`config.mk`:
```
export PLATFORM = ihp-sg13g2
export DESIGN_NAME = signal_period_meter
export DESIGN_NICKNAME = d
export VERILOG_FILES = /design/src/rtl/signal_period_meter_pkg.sv /design/src/rtl/signal_period_meter_sync_edge_detect.sv /design/src/rtl/signal_period_meter.sv
export SDC_FILE = /design/constraint.sdc
export NUM_CORES = 1
export LEC_CHECK = 0
export BUFFER_PORTS_ARGS = -buffer_cell sg13g2_buf_2
export CORE_MARGIN = 20
export CORE_UTILIZATION = 40
export CTS_CLUSTER_DIAMETER = 200
export DETAILED_ROUTE_END_ITERATION = 6
export PLACE_DENSITY = 0.61
export SETUP_SLACK_MARGIN = 0.02
export SYNTH_ARGS = -nofsm -noshare
export SYNTH_HDL_FRONTEND = slang
export SYNTH_HIERARCHICAL = 1
export SYNTH_SLANG_ARGS = --single-unit
```
`constraint.sdc`:
```
create_clock -name clk -period 4.5 [get_ports clk]
set_clock_uncertainty 0.15 [all_clocks]
set_input_delay 0.9 -clock clk [delete_from_list [all_inputs] [get_ports clk]]
set_output_delay 0.9 -clock clk [all_outputs]
set_load 0.02 [all_outputs]
```
`src/rtl/signal_period_meter_pkg.sv`:
```
// Shared definitions for the signal period meter.
// - meter_state_t : FSM state encoding (IDLE=0, ARM=1, HIGH=2, LOW=3, HOLD=4)
// - DEF_CNT_W / DEF_SYNC_STAGES : default parameter values
package signal_period_meter_pkg;

  localparam int DEF_CNT_W       = 16;
  localparam int DEF_SYNC_STAGES = 2;

  typedef enum logic [2:0] {
    IDLE = 3'd0,
    ARM  = 3'd1,
    HIGH = 3'd2,
    LOW  = 3'd3,
    HOLD = 3'd4
  } meter_state_t;

endpackage

```
`src/rtl/signal_period_meter_sync_edge_detect.sv`:
```
// Synchroniser plus edge detector for the asynchronous measured waveform.
// Ports:
//   clk, rst_n : clock, synchronous active-low reset
//   sig_in     : asynchronous input waveform
//   sig_s      : sig_in delayed by SYNC_STAGES clocks
//   rise/fall  : one-cycle pulses when sig_s changes 0->1 / 1->0
module sync_edge_detect #(
  parameter int SYNC_STAGES = 2
) (
  input  logic clk,
  input  logic rst_n,
  input  logic sig_in,
  output logic sig_s,
  output logic rise,
  output logic fall
);

  logic [SYNC_STAGES-1:0] sync_q;
  logic                   sig_d;

  always_ff @(posedge clk) begin
    if (!rst_n) begin
      sync_q <= '0;
      sig_d  <= 1'b0;
    end else begin
      sync_q <= {sync_q[SYNC_STAGES-2:0], sig_in};
      sig_d  <= sync_q[SYNC_STAGES-1];
    end
  end

  assign sig_s = sync_q[SYNC_STAGES-1];
  assign rise  = sig_s & ~sig_d;
  assign fall  = ~sig_s & sig_d;

endmodule

```
`src/rtl/signal_period_meter.sv`:
```
// Measures high-phase, low-phase and period length (in clk cycles) of a
// 1-bit square wave and presents the result on a valid/ready output.
// Ports:
//   clk, rst_n       : clock, synchronous active-low reset
//   sig_in           : waveform under measurement (asynchronous)
//   enable           : 1 = arm and measure, 0 = abort to IDLE (ignored in HOLD)
//   meas_ready       : consumer ready
//   meas_valid       : result valid (HOLD state)
//   high_cnt/low_cnt : phase lengths, saturating at 2^CNT_W-1
//   period_cnt       : high_cnt + low_cnt, CNT_W+1 bits
//   overflow         : a phase counter saturated in this measurement
//   busy             : state is ARM, HIGH or LOW
//   dbg_state        : current FSM state
// Handshake: a result is transferred on every posedge where meas_valid and
// meas_ready are both 1; while meas_valid=1 and meas_ready=0 the result and
// meas_valid stay unchanged.
module signal_period_meter
  import signal_period_meter_pkg::*;
#(
  parameter int CNT_W       = DEF_CNT_W,
  parameter int SYNC_STAGES = DEF_SYNC_STAGES
) (
  input  logic             clk,
  input  logic             rst_n,
  input  logic             sig_in,
  input  logic             enable,
  input  logic             meas_ready,
  output logic             meas_valid,
  output logic [CNT_W-1:0] high_cnt,
  output logic [CNT_W-1:0] low_cnt,
  output logic [CNT_W:0]   period_cnt,
  output logic             overflow,
  output logic             busy,
  output meter_state_t     dbg_state
);

  localparam logic [CNT_W-1:0] CNT_MAX = '1;

  logic sig_s, rise, fall;

  sync_edge_detect #(.SYNC_STAGES(SYNC_STAGES)) u_sync (
    .clk    (clk),
    .rst_n  (rst_n),
    .sig_in (sig_in),
    .sig_s  (sig_s),
    .rise   (rise),
    .fall   (fall)
  );

  meter_state_t     state, state_nxt;
  logic [CNT_W-1:0] hcnt, hcnt_nxt, lcnt, lcnt_nxt;
  logic [CNT_W-1:0] hcnt_inc, lcnt_inc;
  logic             load_res, res_ovf;
  logic [CNT_W-1:0] res_high, res_low;

  assign hcnt_inc = hcnt + 1'b1;
  assign lcnt_inc = lcnt + 1'b1;

  always_ff @(posedge clk) begin
    if (!rst_n) begin
      state      <= IDLE;
      hcnt       <= '0;
      lcnt       <= '0;
      high_cnt   <= '0;
      low_cnt    <= '0;
      period_cnt <= '0;
      overflow   <= 1'b0;
    end else begin
      state <= state_nxt;
      hcnt  <= hcnt_nxt;
      lcnt  <= lcnt_nxt;
      // Results load on the same edge that enters HOLD, so data and
      // meas_valid appear together.
      if (load_res) begin
        high_cnt   <= res_high;
        low_cnt    <= res_low;
        period_cnt <= {1'b0, res_high} + {1'b0, res_low};
        overflow   <= res_ovf;
      end
    end
  end

  always_comb begin
    state_nxt = state;
    hcnt_nxt  = hcnt;
    lcnt_nxt  = lcnt;
    load_res  = 1'b0;
    res_high  = hcnt;
    res_low   = lcnt;
    res_ovf   = 1'b0;
    case (state)
      IDLE: begin
        hcnt_nxt = '0;
        lcnt_nxt = '0;
        if (enable) state_nxt = ARM;
      end
      ARM: begin
        // Abort takes priority over a rise in the same cycle.
        if (!enable) begin
          state_nxt = IDLE;
          hcnt_nxt  = '0;
          lcnt_nxt  = '0;
        end else if (rise) begin
          state_nxt = HIGH;
          hcnt_nxt  = {{(CNT_W-1){1'b0}}, 1'b1};
          lcnt_nxt  = '0;
        end
      end
      HIGH: begin
        if (!enable) begin
          state_nxt = IDLE;
          hcnt_nxt  = '0;
          lcnt_nxt  = '0;
        end else if (fall) begin
          state_nxt = LOW;
          lcnt_nxt  = {{(CNT_W-1){1'b0}}, 1'b1};
        end else if (sig_s) begin
          hcnt_nxt = hcnt_inc;
          // Saturated high phase: stuck or too-slow input.
          if (hcnt_inc == CNT_MAX) begin
            state_nxt = HOLD;
            load_res  = 1'b1;
            res_high  = CNT_MAX;
            res_low   = '0;
            res_ovf   = 1'b1;
          end
        end
      end
      LOW: begin
        if (!enable) begin
          state_nxt = IDLE;
          hcnt_nxt  = '0;
          lcnt_nxt  = '0;
        end else if (rise) begin
          state_nxt = HOLD;
          load_res  = 1'b1;
        end else if (!sig_s) begin
          lcnt_nxt = lcnt_inc;
          if (lcnt_inc == CNT_MAX) begin
            state_nxt = HOLD;
            load_res  = 1'b1;
            res_low   = CNT_MAX;
            res_ovf   = 1'b1;
          end
        end
      end
      HOLD: begin
        if (meas_ready) begin
          state_nxt = enable ? ARM : IDLE;
          hcnt_nxt  = '0;
          lcnt_nxt  = '0;
        end
      end
      default: state_nxt = IDLE;
    endcase
  end

  assign meas_valid = (state == HOLD);
  assign busy       = (state == ARM) || (state == HIGH) || (state == LOW);
  assign dbg_state  = state;

endmodule

```
==> Word level (Yosys, flattened, before mapping) <==
Index checks and enable logic that the tools add are counted.
{ "totals": {"word_cells": 98, "ff_bits": 88, "out_inout_bits": 55} }
{ "op_classes": {"eq_ne": 19, "reduce_logical": 7, "add_sub_neg": 3, "muxes": 56, "n_bitwise": 4} }
{ "ops": {"columns": ["cell", "count"], "rows": [
  ["two-way mux 16 bit", 27],
  ["one-hot mux 16 bit (5 select lines)", 2],
  ["two-way mux 3 bit", 12],
  ["adder 16 x 1 -> 16 bit (second input constant)", 2],
  ["== test 16 bit (second input constant)", 2],
  ["one-hot mux 16 bit (2 select lines)", 1],
  ["adder 16 x 16 -> 17 bit", 1],
  ["inequality test 3 bit (second input constant)", 5],
  ["one-hot mux 3 bit (5 select lines)", 1],
  ["inequality test 4 bit (second input constant)", 3],
  ["AND reduction 6 bit", 2],
  ["two-way mux 1 bit", 11],
  ["AND reduction 7 bit", 1],
  ["== test 3 x 2 -> 1 bit (second input constant)", 2],
  ["inequality test 2 bit (second input constant)", 3],
  ["nonzero test 5 bit", 1],
  ["inequality test 4 x 3 -> 1 bit (second input constant)", 1],
  ["one-hot mux 1 bit (2 select lines)", 2],
  ["== test 3 x 1 -> 1 bit (second input constant)", 1],
  ["== test 3 bit (second input constant)", 1],
  ["logical NOT 3 bit", 1],
  ["inequality test 3 x 2 -> 1 bit (second input constant)", 1],
  ["bitwise AND 1 bit", 2],
  ["logical OR 1 bit", 2],
  ["NOT 1 bit", 2]
]} }

==> Depth between registers and ports, before layout <==
Gate-level depths: netlist of run 1.
{ "logic_depth": {"ltp_word": 8, "ltp_mapped": 14} }

==> By module <==
The synthesis of run 1 kept the hierarchy.
{ "modules_own_cells": {"columns": ["mod", "cells_per_inst", "instances", "seq_area_each_um2", "area_each_um2"], "rows": [
  ["signal_period_meter", 747, 1, 4164.0, 10248.9],
  ["sync_edge_detect", 9, 1, 147.0, 206.8]
]} }

==> Worst setup path before layout of run 1 <==
OpenSTA, ideal clock, no wires.
{ "synth_path": {"path_kind": "input -> register", "from": "input port enable", "to": "register period_cnt[14]", "stages": 13, "t_arrival_ps": 2253, "slack_ps": 1975, "path_cell_list": "nand2b_2 > nor3_2 > nand4_1 > buf_4 > buf_8 > o21ai_1 > nand3_1 > a221oi_1 > buf_2 > o21ai_1 > a22oi_1 > xnor2_1 > mux2_1"} }
{ "synth_via": {"elab_chain_cells": 3} }
{ "synth_rtl": {"columns": ["item", "line", "rtl"], "rows": [
  ["from (decl)", "signal_period_meter.sv:26", "input logic enable,"],
  ["two-way mux 16 bit, on equally long branches", "signal_period_meter.sv:130, signal_period_meter.sv:110", null],
  ["one-hot mux 16 bit (2 select lines) or two-way mux 16 bit (tied branches)", "signal_period_meter.sv:91", "case (state)"],
  ["adder 16 x 16 -> 17 bit", "signal_period_meter.sv:77", "period_cnt <= {1'b0, res_high} + {1'b0, res_low};"],
  ["to (signal assigned)", "signal_period_meter.sv:77", null],
  ["to (decl)", "signal_period_meter.sv:31", "output logic [CNT_W:0] period_cnt,"]
]} }
Parallel ways exist; a longest one is shown, timed or not.
A chain may end at the register's enable or synchronous reset.

==> Worst setup path in the final report of run 1 <==
Same ends and word-level chain as after synthesis.

==> summary.txt, run 1 <==
DRC = 0
Cell Pwr Density = 173 nW/um^2
DRT iter0 DRCs = 323
Critical Path AT = 3030 ps
Tot Pwr = 2110 uW
I/O Buffers = 59
DR pass1 iterations = 4
Die Ht = 202 microns
Pin count of the biggest net entering global routing = 17
Final Wtd Congestion = 0.520
Post-Syn Area = 10500 sq um
Max-fanout violation count = 1
Flops & latches, synth = 88
CP startpoint kind = input pin
Commonest non-fill, non-tap cell in the layout = nand2_1
Final setup fails = 0
Wire per inst = 24.9 microns
Prevailing post-synth register cell = dfrbpq_1
Static Leak = 0.886 uW
Total CTS buffers = 17
Global-route wire length before repair = 35500 microns
Fin crit share = 66.5%
Failing checks = max-fanout violations
Vias in the first global route = 5380
Post-detail-place hpwl = 18200 microns
CP max FO = 8
Layout cell share with drive strength beyond 1 = 9.80%
DIE AREA = 40700 sq um
P&R area growth vs syn = 16.7%
Mapped Avg Cell Area = 13.8 sq um
Vias after detailed routing = 5413
CTS sink count = 88
Root buf cell = buf_8
# IOs = 60
Final-stage net count = 917
Fmax = 0.334 GHz
IR drop worst, VDD = 3.36 mV
Min Tclk post-route = 2990 ps
Htree depth = 4
Worst EP required = 4540 ps
Core Region = 25600 sq um
Well tap count = 0
Ys Warns = 4
Final core occ = 47.7%
ANT nets after route = 0
Design area = 12200 sq um
Mapped Cells = 756
Min-delay worst type = reg2reg
Crit path kind = in2reg
Post-CTS setup buffers = 0
Cell variety after synth = 37
RSZ-0062 raised after global routing = no
Slew @ Worst Pin = 498 ps
Clock Latency Late Sink = 310 ps
Die width = 202 microns
Longest Clk Path Bufs = 2
Max-slew violation count = 0
Total GRT Usage = 7.49%
Most frequent cells in the layout = nand2_1, nor2_1, dfrbpq_1, tiehi, a21oi_1
Dpl cell area = 11400 sq um
Via/cell ratio = 5.90
CTS tree = built
Setup TNS = 0 ps
Drt total wl = 22800 microns
CP endpoint kind = register
FP Rows = 42
GRT overflow = 0
Slew margin rel. = 80.2%
Seq/Total Area, Yosys = 41.2%
# diodes = 0
Worst-path clk slew = 30 ps
Max_cap viols = 0
Initial antenna violation count = 0
Post_cts resized = 0
Starting Density = 40.8%
Fin. Hold Viols = 0
Cts hold-fix bufs = 0
Status = finished, violations left
logic make-up after synthesis:
family,after synthesis,share of synthesized area [%]
other,2,0.139
buffers and inverters,100,7.88
AOI/OAI and AO/OA,188,17.7
muxes,4,0.694
DFF,88,41.2
and+or+nand+nor,351,29.2
xor gates and xnor gates,23,3.19
power breakdown:
group | switching, uW | total [uW] | internal [uW]
Combinational | 157 | 233 | 75.3
Sequential | 12.3 | 1090 | 1080
Clock | 250 | 788 | 537
Total | 420 | 2110 | 1690
synthesized netlist by cell type, types with 18 or more instances:
master,n,area (sq um)
and2_1,20,181
o21ai_1,68,617
nand3_1,29,263
dfrbpq_1,88,4310
buf_1,47,341
inv_1,25,136
nor2_1,91,660
xnor2_1,18,261
nand2_1,105,762
a21oi_1,77,699
buf_2,21,191
nor3_1,18,163
final cells by class:
type | count | area (sq um)
fill | 1554 | 13400
multi-input combinational | 566 | 5310
sequential | 88 | 4310
timing repair buffer | 126 | 1020
clock buffer | 17 | 749
tie | 88 | 639
inverter | 25 | 136
clock inverter | 8 | 43.5
state kept, by name, summed over array words and instances (netlist names):
name           flops
dbg_state          3
u_sync/sig_d       1
low_cnt           16
high_cnt          16
lcnt              16
hcnt              16
period_cnt        17
overflow           1
u_sync/sync_q      2
critical path: stages:
cell	delay [ps]
buf_2	80
nand2b_2	80
nor3_2	240
nand4_1	310
buf_1	210
buf_1	160
o21ai_1	80
nand3_1	100
a221oi_1	300
nor2_2	120
a22oi_1	150
xnor2_1	120
mux2_1	180
final timing paths:
kind / start / to / slack [ps] / cells after the start
max: enable / period_cnt[14]$_SDFFE_PN0P_ / 1510 / 13
min reg2reg: u_sync/sync_q[0]$_SDFF_PN0_ / u_sync/sync_q[1]$_SDFF_PN0_ / 120 / 1
max reg2reg: u_sync/sync_q[1]$_SDFF_PN0_ / period_cnt[14]$_SDFFE_PN0P_ / 1760 / 13
min: u_sync/sync_q[0]$_SDFF_PN0_ / u_sync/sync_q[1]$_SDFF_PN0_ / 120 / 1
per-stage QoR:
stage	instances	hold slack [ps]	setup WS, ps
2_1_floorplan	842	98.6	1980
3_3_place_gp	893	106	1280
3_5_place_dp	893	110	1220
4_1_cts	918	118	1540
5_1_grt	918	133	1320
6_report	918	115	1510
layer usage:
metal | track usage, % | vias up | routed length, microns
Metal1 | - | 2860 | -
Metal2 | 18.2 | 2439 | 11600
Metal3 | 12.3 | 114 | 10500
Metal4 | 0.0971 | 0 | 685
Metal5 | 0 | - | 0
No activity file was read; power rests on OpenSTA's default activity.
==> run 2: changes to the inputs <==
ABC_AREA = 1   (was unset)
PLACE_DENSITY = 0.64   (was 0.61)
clock period = 2.55 ns   (was 4.5 ns; I/O delays follow)
==> summary.txt, run 2 <==
Status = finished, violations left
Failing checks = max-fanout violations, negative setup slack
Most frequent cells in the layout = buf_1, nand2_1, tiehi
Well tap count = 0
Worst EP required = 2590 ps
Wire per inst = 20.3 microns
Drt total wl = 21300 microns
Post-route insts no fill = 1049
Prevailing post-synth register cell = dfrbpq_1
DR pass1 iterations = 4
Root buf cell = buf_8
Max_cap viols = 0
Crit-path leading delay family = simple AND/OR/NAND/NOR gates
Slowest stage delay, CP = 190 ps
Cell variety after synth = 30
Final-stage net count = 1048
Static Leak = 0.645 uW
Top reg by flops = period_cnt
GRT overflow = 0
Fmax = 0.318 GHz
Yosys top cell area share = 47.1%
RSZ-0062 raised after global routing = yes
Most frequent cell after synthesis = nand2_1
Vias in the first global route = 5519
Min Tclk post-route = 3140 ps
Die Ht = 191 microns
Slew @ Worst Pin = 353 ps
Critical Path AT = 3180 ps
Synth area leaders = dfrbpq_1, a21oi_1, nand2_1
Fin crit share = 123%
I/O Buffers = 59
CTS sink count = 88
DIE AREA = 36600 sq um
Worst-path clk slew = 30 ps
Crit path buf inv count = 1
Htree depth = 4
Post-detail-place hpwl = 16500 microns
Max-slew violation count = 0
Final setup fails = 13
Flops & latches, synth = 88
DRC = 0
Mapped Cells = 651
Clock Latency Late Sink = 300 ps
Fin. Hold Viols = 0
# IOs = 60
CTS tree = built
Final Wtd Congestion = 0.534
Seq/Total Area, Yosys = 47.1%
Commonest non-fill, non-tap cell in the layout = buf_1
Cell Pwr Density = 287 nW/um^2
CP max FO = 3
FP Rows = 39
Min-delay worst type = reg2reg
Initial antenna violation count = 0
Layout cell share with drive strength beyond 1 = 17.4%
Total CTS buffers = 17
Fin worst setup slack = -594 ps
Longest Clk Path Bufs = 2
Post-synth top cells = nand2_1, a21oi_1, dfrbpq_1
DRT iter0 DRCs = 314
Core Region = 22200 sq um
Dpl cell area = 11500 sq um
Global-route wire length before repair = 34300 microns
Tot Pwr = 3690 uW
Dpl cells = 971
Largest register FFs = 17
Crit-path most repeated cell = nand2_2
Worst path slowest cell = dfrbpq_1
Fin Hold WS = 110 ps
Vias after detailed routing = 5401
Die width = 191 microns
Via/cell ratio = 5.15
Total GRT Usage = 8.12%
Slew margin rel. = 85.9%
ANT nets after route = 0
CP endpoint kind = register
R2R setup slack = -590 ps
Worst slack at placement = -457 ps
Mapped Avg Cell Area = 14.0 sq um
Post-Syn Area = 9140 sq um
Crit path kind = reg2reg
Max-fanout violation count = 1
Cts hold-fix bufs = 0
Starting Density = 41.2%
CP startpoint kind = register
Design area = 12900 sq um
Pin count of the biggest net entering global routing = 17
Ys Warns = 4
IR drop worst, VDD = 23.7 mV
P&R area growth vs syn = 40.6%
# diodes = 0
Synth area leader = dfrbpq_1
==> run 2: worst paths after layout <==
check,startpoint,endpoint,depth (start not counted)
worst max-delay path,hcnt[2]$_SDFFE_PN0P_,period_cnt[15]$_SDFFE_PN0P_,32
worst min-delay path,u_sync/sync_q[0]$_SDFF_PN0_,u_sync/sync_q[1]$_SDFF_PN0_,2
worst max register to register,hcnt[2]$_SDFFE_PN0P_,period_cnt[15]$_SDFFE_PN0P_,32
worst min register to register,u_sync/sync_q[0]$_SDFF_PN0_,u_sync/sync_q[1]$_SDFF_PN0_,2
==> run 2: tightest hold or removal path, cell delays in order, from the launching register on <==
cell      delay (ps)
dfrbpq_1         170
nand2_2           30
inv_1             30
==> run 2: power breakdown <==
part | switching, uW | internal [uW]
combinational | 253 | 124
clock | 443 | 949
sequential | 12.3 | 1910
==> run 2: timing repair <==
item	4_1_cts	5_1_grt
setup buffers	54	15
gates resized for setup	13	29
setup endpoints to repair	17	50
pin swaps	11	22
==> run 2: cell type report <==
class	instances	area [sq um]
clock buffer	17	749
tie	88	639
sequential	88	4310
timing repair buffer	316	2470
fill	1280	9360
clock inverter	8	43.5
inverter	82	472
multi-input combinational	450	4160
==> run 2: logic make-up (layout without fill, tap and decap cells) <==
kind of cell	count (synthesis)	in the layout	share of synthesized area (%)
compound gates	149	149	15.3
simple gates	282	282	25.9
flops	88	88	47.1
buf+inv	111	423	8.43
other cells	2	88	0.159
xor+xnor	19	19	3.02
==> run 2: stage by stage <==
stage | TNS, ps | util (%)
2_1_floorplan | -1900 | -
3_3_place_gp | -2260 | 51.9
3_5_place_dp | -2730 | 51.9
4_1_cts | -3840 | 57.4
5_1_grt | -8670 | 57.9
6_report | -5060 | 57.9
==> run 2: per-layer routing <==
layer   wire [microns]  vias to the layer above  GRT usage [%]
Metal5               0                        -              0
Metal4            1330                        0           1.13
Metal3            8550                      157           11.6
Metal2           11500                     2355           21.0
Metal1               -                     2889              -
